### src/rtl/mem_arbiter_if.sv
// mem_arbiter_if: requester-side and memory-side buses of the cache/memory arbiter.
// master = the arbiter's view; slave = the caches and Data_Memory seen from outside.
interface mem_arbiter_if #(
   parameter int ADDR_W = 32,
   parameter int LINE_W = 256
);
   logic              p0_enable_i;
   logic              p0_write_i;
   logic [ADDR_W-1:0] p0_addr_i;
   logic [LINE_W-1:0] p0_data_i;
   logic              p0_ack_o;
   logic [LINE_W-1:0] p0_data_o;

   logic              p1_enable_i;
   logic              p1_write_i;
   logic [ADDR_W-1:0] p1_addr_i;
   logic [LINE_W-1:0] p1_data_i;
   logic              p1_ack_o;
   logic [LINE_W-1:0] p1_data_o;

   logic              mem_enable_o;
   logic              mem_write_o;
   logic [ADDR_W-1:0] mem_addr_o;
   logic [LINE_W-1:0] mem_data_o;
   logic              mem_ack_i;
   logic [LINE_W-1:0] mem_data_i;

   logic              busy_o;
   logic              timeout_o;

   modport master (
      input  p0_enable_i, p0_write_i, p0_addr_i, p0_data_i,
      output p0_ack_o, p0_data_o,
      input  p1_enable_i, p1_write_i, p1_addr_i, p1_data_i,
      output p1_ack_o, p1_data_o,
      output mem_enable_o, mem_write_o, mem_addr_o, mem_data_o,
      input  mem_ack_i, mem_data_i,
      output busy_o, timeout_o
   );

   modport slave (
      output p0_enable_i, p0_write_i, p0_addr_i, p0_data_i,
      input  p0_ack_o, p0_data_o,
      output p1_enable_i, p1_write_i, p1_addr_i, p1_data_i,
      input  p1_ack_o, p1_data_o,
      input  mem_enable_o, mem_write_o, mem_addr_o, mem_data_o,
      output mem_ack_i, mem_data_i,
      input  busy_o, timeout_o
   );
endinterface

### src/rtl/mem_arbiter.sv
// mem_arbiter: shares the single 256-bit Data_Memory port between the I-cache
// (port 0) and the D-cache (port 1), one transaction at a time, all outputs
// registered. Default arbitration is fixed priority (port 1 wins); defining
// MEM_ARBITER_RR_EN switches to round-robin on simultaneous requests.
module mem_arbiter #(
   parameter int ADDR_W         = 32,
   parameter int LINE_W         = 256,
   parameter int TIMEOUT_CYCLES = 64
) (
   input  logic          clk_i,
   input  logic          rst_i,
   mem_arbiter_if.master bus
);

   localparam int               CNT_W  = (TIMEOUT_CYCLES > 0) ? $clog2(TIMEOUT_CYCLES + 1) : 1;
   localparam logic [CNT_W-1:0] TO_VAL = CNT_W'(TIMEOUT_CYCLES);

   typedef enum logic [1:0] {S_IDLE, S_WAIT, S_RESP, S_HOLD} state_t;

   state_t            state_q, state_d;
   logic              owner_q, owner_d;
   logic [CNT_W-1:0]  cnt_q, cnt_d;
   logic              timeout_q, timeout_d;
   logic              busy_q, busy_d;
   logic              mem_en_q, mem_en_d;
   logic              mem_wr_q, mem_wr_d;
   logic [ADDR_W-1:0] mem_addr_q, mem_addr_d;
   logic [LINE_W-1:0] mem_data_q, mem_data_d;
   logic              p0_ack_q, p0_ack_d;
   logic              p1_ack_q, p1_ack_d;
   logic [LINE_W-1:0] p0_data_q, p0_data_d;
   logic [LINE_W-1:0] p1_data_q, p1_data_d;
   logic              win;

`ifdef MEM_ARBITER_RR_EN
   logic              last_grant_q, last_grant_d;

   // Winner: on a tie the port that was not granted last time goes first
   always_comb begin
      win = bus.p1_enable_i & (~bus.p0_enable_i | ~last_grant_q);
   end

   // Remember the most recent grant; only moves when a grant is issued
   always_comb begin
      last_grant_d = last_grant_q;
      if (state_q == S_IDLE && (bus.p0_enable_i || bus.p1_enable_i)) last_grant_d = win;
   end

   // Round-robin history register
   always_ff @(posedge clk_i or negedge rst_i) begin
      if (!rst_i) last_grant_q <= 1'b0;
      else        last_grant_q <= last_grant_d;
   end
`else
   // Winner: the D-cache always beats the I-cache
   always_comb begin
      win = bus.p1_enable_i;
   end
`endif

   // Next-state and registered-output computation for the transaction FSM
   always_comb begin
      state_d    = state_q;
      owner_d    = owner_q;
      cnt_d      = cnt_q;
      timeout_d  = timeout_q;
      mem_en_d   = mem_en_q;
      mem_wr_d   = mem_wr_q;
      mem_addr_d = mem_addr_q;
      mem_data_d = mem_data_q;
      p0_ack_d   = 1'b0;
      p1_ack_d   = 1'b0;
      p0_data_d  = p0_data_q;
      p1_data_d  = p1_data_q;
      case (state_q)
         S_IDLE: begin
            if (bus.p0_enable_i || bus.p1_enable_i) begin
               owner_d    = win;
               mem_en_d   = 1'b1;
               mem_wr_d   = win ? bus.p1_write_i : bus.p0_write_i;
               mem_addr_d = win ? bus.p1_addr_i  : bus.p0_addr_i;
               mem_data_d = win ? bus.p1_data_i  : bus.p0_data_i;
               cnt_d      = '0;
               state_d    = S_WAIT;
            end
         end
         S_WAIT: begin
            // counter saturates at all-ones, which is never below TO_VAL
            if (cnt_q != '1) cnt_d = cnt_q + 1'b1;
            if (TIMEOUT_CYCLES != 0 && cnt_d >= TO_VAL) timeout_d = 1'b1;
            if (bus.mem_ack_i) begin
               mem_en_d = 1'b0;
               mem_wr_d = 1'b0;
               if (owner_q) p1_ack_d = 1'b1;
               else         p0_ack_d = 1'b1;
               // the read line is only captured for reads; writes leave data_o alone
               if (!mem_wr_q) begin
                  if (owner_q) p1_data_d = bus.mem_data_i;
                  else         p0_data_d = bus.mem_data_i;
               end
               state_d = S_RESP;
            end
         end
         S_RESP: state_d = S_HOLD;
         // dead cycle: lets the owner drop enable before the next arbitration
         S_HOLD: state_d = S_IDLE;
         default: state_d = S_IDLE;
      endcase
      busy_d = (state_d != S_IDLE);
   end

   // State and output registers; reset abandons any transaction in flight
   always_ff @(posedge clk_i or negedge rst_i) begin
      if (!rst_i) begin
         state_q    <= S_IDLE;
         owner_q    <= 1'b0;
         cnt_q      <= '0;
         timeout_q  <= 1'b0;
         busy_q     <= 1'b0;
         mem_en_q   <= 1'b0;
         mem_wr_q   <= 1'b0;
         mem_addr_q <= '0;
         mem_data_q <= '0;
         p0_ack_q   <= 1'b0;
         p1_ack_q   <= 1'b0;
         p0_data_q  <= '0;
         p1_data_q  <= '0;
      end else begin
         state_q    <= state_d;
         owner_q    <= owner_d;
         cnt_q      <= cnt_d;
         timeout_q  <= timeout_d;
         busy_q     <= busy_d;
         mem_en_q   <= mem_en_d;
         mem_wr_q   <= mem_wr_d;
         mem_addr_q <= mem_addr_d;
         mem_data_q <= mem_data_d;
         p0_ack_q   <= p0_ack_d;
         p1_ack_q   <= p1_ack_d;
         p0_data_q  <= p0_data_d;
         p1_data_q  <= p1_data_d;
      end
   end

   assign bus.mem_enable_o = mem_en_q;
   assign bus.mem_write_o  = mem_wr_q;
   assign bus.mem_addr_o   = mem_addr_q;
   assign bus.mem_data_o   = mem_data_q;
   assign bus.p0_ack_o     = p0_ack_q;
   assign bus.p1_ack_o     = p1_ack_q;
   assign bus.p0_data_o    = p0_data_q;
   assign bus.p1_data_o    = p1_data_q;
   assign bus.busy_o       = busy_q;
   assign bus.timeout_o    = timeout_q;

endmodule

### src/flat_wrapper.sv
// flat-port wrapper written by rule: the top's interface ports become plain ports
module mem_arbiter_flat 
#(
   parameter int ADDR_W         = 32,
   parameter int LINE_W         = 256,
   parameter int TIMEOUT_CYCLES = 64
)
  (clk_i, rst_i, bus_p0_enable_i, bus_p0_write_i, bus_p0_addr_i, bus_p0_data_i, bus_p0_ack_o, bus_p0_data_o, bus_p1_enable_i, bus_p1_write_i, bus_p1_addr_i, bus_p1_data_i, bus_p1_ack_o, bus_p1_data_o, bus_mem_enable_o, bus_mem_write_o, bus_mem_addr_o, bus_mem_data_o, bus_mem_ack_i, bus_mem_data_i, bus_busy_o, bus_timeout_o);
  mem_arbiter_if #(.ADDR_W(ADDR_W), .LINE_W(LINE_W)) bus_i ();
  input  logic clk_i;
  input  logic rst_i;
  input wire logic [$bits(bus_i.p0_enable_i)-1:0] bus_p0_enable_i;
  input wire logic [$bits(bus_i.p0_write_i)-1:0] bus_p0_write_i;
  input wire logic [$bits(bus_i.p0_addr_i)-1:0] bus_p0_addr_i;
  input wire logic [$bits(bus_i.p0_data_i)-1:0] bus_p0_data_i;
  output wire logic [$bits(bus_i.p0_ack_o)-1:0] bus_p0_ack_o;
  output wire logic [$bits(bus_i.p0_data_o)-1:0] bus_p0_data_o;
  input wire logic [$bits(bus_i.p1_enable_i)-1:0] bus_p1_enable_i;
  input wire logic [$bits(bus_i.p1_write_i)-1:0] bus_p1_write_i;
  input wire logic [$bits(bus_i.p1_addr_i)-1:0] bus_p1_addr_i;
  input wire logic [$bits(bus_i.p1_data_i)-1:0] bus_p1_data_i;
  output wire logic [$bits(bus_i.p1_ack_o)-1:0] bus_p1_ack_o;
  output wire logic [$bits(bus_i.p1_data_o)-1:0] bus_p1_data_o;
  output wire logic [$bits(bus_i.mem_enable_o)-1:0] bus_mem_enable_o;
  output wire logic [$bits(bus_i.mem_write_o)-1:0] bus_mem_write_o;
  output wire logic [$bits(bus_i.mem_addr_o)-1:0] bus_mem_addr_o;
  output wire logic [$bits(bus_i.mem_data_o)-1:0] bus_mem_data_o;
  input wire logic [$bits(bus_i.mem_ack_i)-1:0] bus_mem_ack_i;
  input wire logic [$bits(bus_i.mem_data_i)-1:0] bus_mem_data_i;
  output wire logic [$bits(bus_i.busy_o)-1:0] bus_busy_o;
  output wire logic [$bits(bus_i.timeout_o)-1:0] bus_timeout_o;
  assign bus_i.p0_enable_i = bus_p0_enable_i;
  assign bus_i.p0_write_i = bus_p0_write_i;
  assign bus_i.p0_addr_i = bus_p0_addr_i;
  assign bus_i.p0_data_i = bus_p0_data_i;
  assign bus_p0_ack_o = bus_i.p0_ack_o;
  assign bus_p0_data_o = bus_i.p0_data_o;
  assign bus_i.p1_enable_i = bus_p1_enable_i;
  assign bus_i.p1_write_i = bus_p1_write_i;
  assign bus_i.p1_addr_i = bus_p1_addr_i;
  assign bus_i.p1_data_i = bus_p1_data_i;
  assign bus_p1_ack_o = bus_i.p1_ack_o;
  assign bus_p1_data_o = bus_i.p1_data_o;
  assign bus_mem_enable_o = bus_i.mem_enable_o;
  assign bus_mem_write_o = bus_i.mem_write_o;
  assign bus_mem_addr_o = bus_i.mem_addr_o;
  assign bus_mem_data_o = bus_i.mem_data_o;
  assign bus_i.mem_ack_i = bus_mem_ack_i;
  assign bus_i.mem_data_i = bus_mem_data_i;
  assign bus_busy_o = bus_i.busy_o;
  assign bus_timeout_o = bus_i.timeout_o;
  mem_arbiter #(.ADDR_W(ADDR_W), .LINE_W(LINE_W), .TIMEOUT_CYCLES(TIMEOUT_CYCLES)) u_core (.clk_i(clk_i), .rst_i(rst_i), .bus(bus_i));
endmodule
### config.mk
export PLATFORM = asap7
export DESIGN_NAME = mem_arbiter_flat
export DESIGN_NICKNAME = d
export VERILOG_FILES = /design/src/rtl/mem_arbiter_if.sv /design/src/rtl/mem_arbiter.sv /design/src/flat_wrapper.sv
export SDC_FILE = /design/constraint.sdc
export NUM_CORES = 1
export LEC_CHECK = 0
export ABC_AREA = 1
export BUFFER_PORTS_ARGS = -buffer_cell BUFx2_ASAP7_75t_R
export CORE_AREA = 1 1 55.4 55.6
export CORNER = WC
export CTS_CLUSTER_SIZE = 28
export DETAILED_ROUTE_END_ITERATION = 6
export DIE_AREA = 0 0 56.4 56.6
export GPL_TIMING_DRIVEN = 1
export SYNTH_ARGS = -nofsm -noshare
export SYNTH_HDL_FRONTEND = slang
export SYNTH_SLANG_ARGS = --single-unit
### constraint.sdc
# times in ps, capacitances in fF
create_clock -name clk_i -period 680 [get_ports clk_i]
set_input_delay 0 -clock clk_i [delete_from_list [all_inputs] [get_ports clk_i]]
set_output_delay 0 -clock clk_i [all_outputs]
set_load 2 [all_outputs]
### Word-level counts from Yosys, hierarchy flattened

Index checks and enable logic that the tools add are counted.

| storage, ports and cells | value |
|---|---|
| output and inout port bits | 806 |
| logic and storage cells | 54 |
| memory bits (read-only) | 0 |
| memories kept | 0 |
| bits in writable memories | 0 |
| latch bits | 0 |
| register bits | 816 |

| cells by class | value |
|---|---|
| reduce and logical (&&, ||, !) cells | 10 |
| shift operators | 0 |
| div/mod/pow operators | 0 |
| eq/ne operators | 6 |
| $mul | 0 |
| add/subtract/negate cells | 1 |
| bitwise operators | 2 |
| order comparisons | 1 |
| multiplexer cells | 21 |

Operator list:

| cell | count |
|---|---|
| $mux W256 | 1 |
| $mux W32 | 1 |
| $mux W7 | 3 |
| $pmux W7 S2 | 1 |
| $mux W1 | 10 |
| $pmux W2 S4 | 1 |
| $reduce_and A4 Y1 | 2 |
| $add A7 B1 Y7 const B | 1 |
| $ge A7 B7 Y1 const B | 1 |
| $ne A7 B7 Y1 const B | 1 |
| $reduce_and A2 Y1 | 3 |
| $eq A2 B2 Y1 const B | 2 |
| $mux W2 | 2 |
| $pmux W1 S2 | 2 |
| $reduce_bool A2 Y1 | 2 |
| $reduce_and A3 Y1 | 1 |
| $eq A2 B1 Y1 const B | 1 |
| $logic_not A2 Y1 | 1 |
| $ne A2 B1 Y1 const B | 1 |
| $ne A2 B2 Y1 const B | 1 |
| $not A1 Y1 | 2 |
| $logic_or A1 B1 Y1 | 1 |

### Longest topological paths before layout

| depth | value |
|---|---|
| depth after elaboration | 5 |
| gate-level depth with buffers | 9 |

### Least setup slack after synthesis

OpenSTA, ideal clock, no wires.

| timing path | value |
|---|---|
| path kind | register to register |
| start | register u_core.state_q[1] |
| end | register u_core.p0_data_q[100], in the netlist u_core.bus.p0_data_o[100] |
| path slack | 265.7 ps |
| data arrival time | 377.8 ps |
| data required time | 643.5 ps |
| cell stages (with the launch flop) | 10 |
| library setup time | 36.5 ps |
| cells stage by stage | DFFASRHQNx1 -> INVx2 -> NOR2x2 -> AND3x1 -> BUFx3 -> NAND2x2 -> BUFx6f -> BUFx6f -> NAND2x1 -> NAND2x1 |

| between the ends | value |
|---|---|
| longest elaborated chain between the ends | 2 |

RTL lines:

| item | RTL line | RTL |
|---|---|---|
| start, declared | mem_arbiter.sv:20 | `state_t state_q, state_d;` |
| start signal, assigned | mem_arbiter.sv:129 | `state_q <= state_d;` |
| $eq A2 B1 Y1 | mem_arbiter.sv:75 | `case (state_q)` |
| $reduce_and A4 Y1 (no line) | - |  |
| end signal, assigned | mem_arbiter.sv:140 | `p0_data_q <= p0_data_d;` |
| end, declared | mem_arbiter.sv:31 | `logic [LINE_W-1:0] p0_data_q, p0_data_d;` |

No other way between the ends.
A chain may end at the register's enable or synchronous reset.

### Final worst setup path

| timing path | value |
|---|---|
| start | register u_core.state_q[1] |
| end | register u_core.p1_data_q[222], in the netlist u_core.bus.p1_data_o[222] |

| between the ends | value |
|---|---|
| longest elaborated chain between the ends | 2 |

RTL lines:

| item | RTL line | RTL |
|---|---|---|
| $eq A2 B1 Y1 | mem_arbiter.sv:75 |  |
| $reduce_and A4 Y1 (no line) | - |  |
| end signal, assigned | mem_arbiter.sv:141 | `p1_data_q <= p1_data_d;` |
| end, declared | mem_arbiter.sv:32 | `logic [LINE_W-1:0] p1_data_q, p1_data_d;` |

No other way between the ends.

==> impl_metrics.ini <==
[power_and_ir_drop]
power_per_cell_area_nw_per_um2 = 6720
combPwrFrac_pct = 55.6
p_sw_mw = 2.96
p_clk_share_pct = 15.5
leakagePower_nw = 10500
p_int_mw = 4.14
seqPwrFrac_pct = 29.0
switching_share_pct = 41.6
power_mw = 7.11
max-vdd-ir-drop_uv = 5070

[clock_network]
clkLatencyLatePin_ps = 141
cts_tree = done
clkSinkCount = 816
h-tree-depth = 2
path_clk_slew_ps = 23
cts_buffer_depth = 3
clock-root-buffer = BUFx16f
cts_buffers = 50

[yosys]
ys_types = 23
synth_top_area_share_pct = 47.6
synth.yosys.seq_area_share_pct = 47.6
synth_cells = 4683
synth_area_um2 = 651
synth_top_area_cell = DFFASRHQNx1
syn_avg_cell_area_um2 = 0.139
ys_warn_count = 1
ys_ff_latch = 816
synth_area_leaders = DFFASRHQNx1 48%, NAND2x1 14%, NAND3x1 13%

[worst_hold_path]
min_path_type = primary input to flip-flop
hold_start = bus_mem_data_i[223]

[sta]
worstMarginPinSlew_ps = 321
min_period_ps = 635
setup_viol = 0
slew_headroom_pct = -0.334
drv_slew = 6
finalHoldViolations = 1
setup_tns_ps = 0
min_period_over_period_pct = 93.4
fmax_ghz = 1.57
rsz0062_at_grt = false
fin_skew_ps = 15.3
whs_ps = -0.125

[run_status]
violations = negative hold slack, max-slew violations
outcome = complete, but fails checks

[worst_setup_path]
slowest_stage = BUFx5
crit_type = flip-flop to flip-flop
worstReg2RegEnd = u_core.bus.p1_data_o[222]$_DFFE_PN0P_
reg2reg_depth = 9
cp_max_fo = 45
max_stage_delay_ps = 110
startpoint_type = flip-flop
crit_path_end_kind = flip-flop
crit_chain = INVx2, NOR2x2, AND3x2, BUFx6f, BUFx5, NAND3x1, BUFx2, NAND2x1, BUFx2
regToRegStartpoint = u_core.state_q[1]$_DFF_PN0_
crit_path_end = u_core.bus.p1_data_o[222]$_DFFE_PN0P_
cp.required_ps = 780
crit_arrival_ps = 735
crit_path_frequent_cell = BUFx2
cp-startpoint = u_core.state_q[1]$_DFF_PN0_
r2r_setup_slack_ps = 45

[floorplan]
core_um2 = 2950
num_rows = 201
dieWidth_um = 56.4
initial_core_util_pct = 22.1
dieArea_um2 = 3190
die_h_um = 56.6
ios = 1645

[placed_design]
numPortBuffers = 1644
place.gp.congestion = 0.654
dpl.hpwl_um = 22500

[routing]
wl_m4_um = 4490
wl_m2_um = 8470
route.m3.wl_um = 14900
num_vias = 67476
first_pass_iters = 4
via_per_inst = 6.31
wl_um = 30700
first_iter_violations = 1294
wire_per_inst_um = 2.87
drc = 0
antenna_left = 0

[global_route]
grt_pass1_wl_um = 38700
use_m2_pct = 18.8
busiest_layer = M3
overflow = 0
grt_pass1_vias = 54777
grt_max_degree = 88
grt_usage_pct = 10.4
grt_use_m4_pct = 5.40
use_m3_pct = 20.9

[finish]
most-common-layout-cells = 4739 x BUFx2, 1037 x NAND2x1, 820 x INVx1
final_layout_size_suffix_gt1_share_pct = 51.5
final_core_util_pct = 35.9
area_growth_pct = 62.7
final_net_count = 10890
mostFrequentLayoutCell = BUFx2
antenna_cells = 0

[run]
drv_cap = 0
[Yosys cell counts, drive strengths merged]
cell,number
NAND3,510
AND3,2
OR3,1
NOR2,301
INV,822
TIEHI,1
NOR3,1
BUF,299
OA21,1
AO21,584
DFFASRHQN,816
XOR2,3
AO22,1
OAI21,11
AOI21,1
NAND2,1039
AND2,290
[logic make-up after synthesis]
family	synth area share, %
and+or+nand+nor	34.6
buffers and inverters	9.68
DFF	47.6
AOI/OAI and AO/OA	8.10
xor gates and xnor gates	0.0740
other	0.00672
[through the flow]
step / area, um2 / worst slack (ps) / std cells
after floorplan: 686 / 266 / 5498
after global placement: 809 / 107 / 7568
after detailed placement: 809 / 109 / 7568
after CTS: 949 / 58.9 / 9197
after global routing: 1060 / 12.4 / 10697
final: 1060 / 45.0 / 10697
[worst min path at each step]
stage                     slack (ps)                                    end  cells after the start
final                           -0.1  u_core.bus.p0_data_o[223]$_DFFE_PN0P_                      5
after floorplan                  -28            u_core.bus.busy_o$_DFF_PN0_                      0
after global routing              -3  u_core.bus.mem_data_o[64]$_DFFE_PN0P_                      6
after detailed placement          39  u_core.bus.p0_data_o[254]$_DFFE_PN0P_                      3
after CTS                       -103   u_core.bus.p1_data_o[34]$_DFFE_PN0P_                      3
after global placement            38  u_core.bus.p0_data_o[254]$_DFFE_PN0P_                      3
[sequential cells by signal (all words and copies together) (netlist names)]
name / flops
u_core.bus.p1_ack_o: 1
u_core.bus.busy_o: 1
u_core.bus.p1_data_o: 256
u_core.bus.p0_ack_o: 1
u_core.state_q: 2
u_core.bus.timeout_o: 1
u_core.cnt_q: 7
u_core.owner_q: 1
u_core.bus.mem_addr_o: 32
u_core.bus.mem_data_o: 256
u_core.bus.p0_data_o: 256
u_core.bus.mem_write_o: 1
u_core.bus.mem_enable_o: 1
[critical path, delay by kind of cell, from the launching register on]
family | cells | cell delay, ps
buffers and inverters | 5 | 269
DFF | 1 | 109
and+or+nand+nor | 4 | 141
[metal layers]
metal / up-vias / share of wire, %
M1: 23999 / -
M2: 36105 / 28
M3: 6046 / 48
M4: 1314 / 15
M5: 8 / 9.2
M6: 4 / 0.065
M7: - / 0.062
[cell type report]
type / instances / area, um2
Multi-Input combinational cell: 2745 / 278
Sequential cell: 816 / 309
Tie cell: 816 / 35.7
Timing Repair Buffer: 4800 / 353
Clock buffer: 69 / 24.3
Tap cell: 605 / 17.6
Fill cell: 12769 / 1890
Clock inverter: 24 / 3.95
Inverter: 822 / 36.0
[repair_timing]
item	4_1_cts	5_1_grt
setup buffers	0	0
hold buffers	1536	1500
endpoints found under the hold margin	1584	463
[power groups by stage]
stage | Sequential (mW) | Clock (mW) | Combinational [mW]
after global placement | 2.07 | 0 | 3.22
final | 2.06 | 1.10 | 3.95
after global routing | 2.08 | 1.15 | 4.13
after CTS | 2.05 | 1.11 | 3.59
after detailed placement | 2.07 | 0 | 3.23
after floorplan | 2.03 | 0 | 2.16
Note: power is estimated with default switching activity, not from simulation.
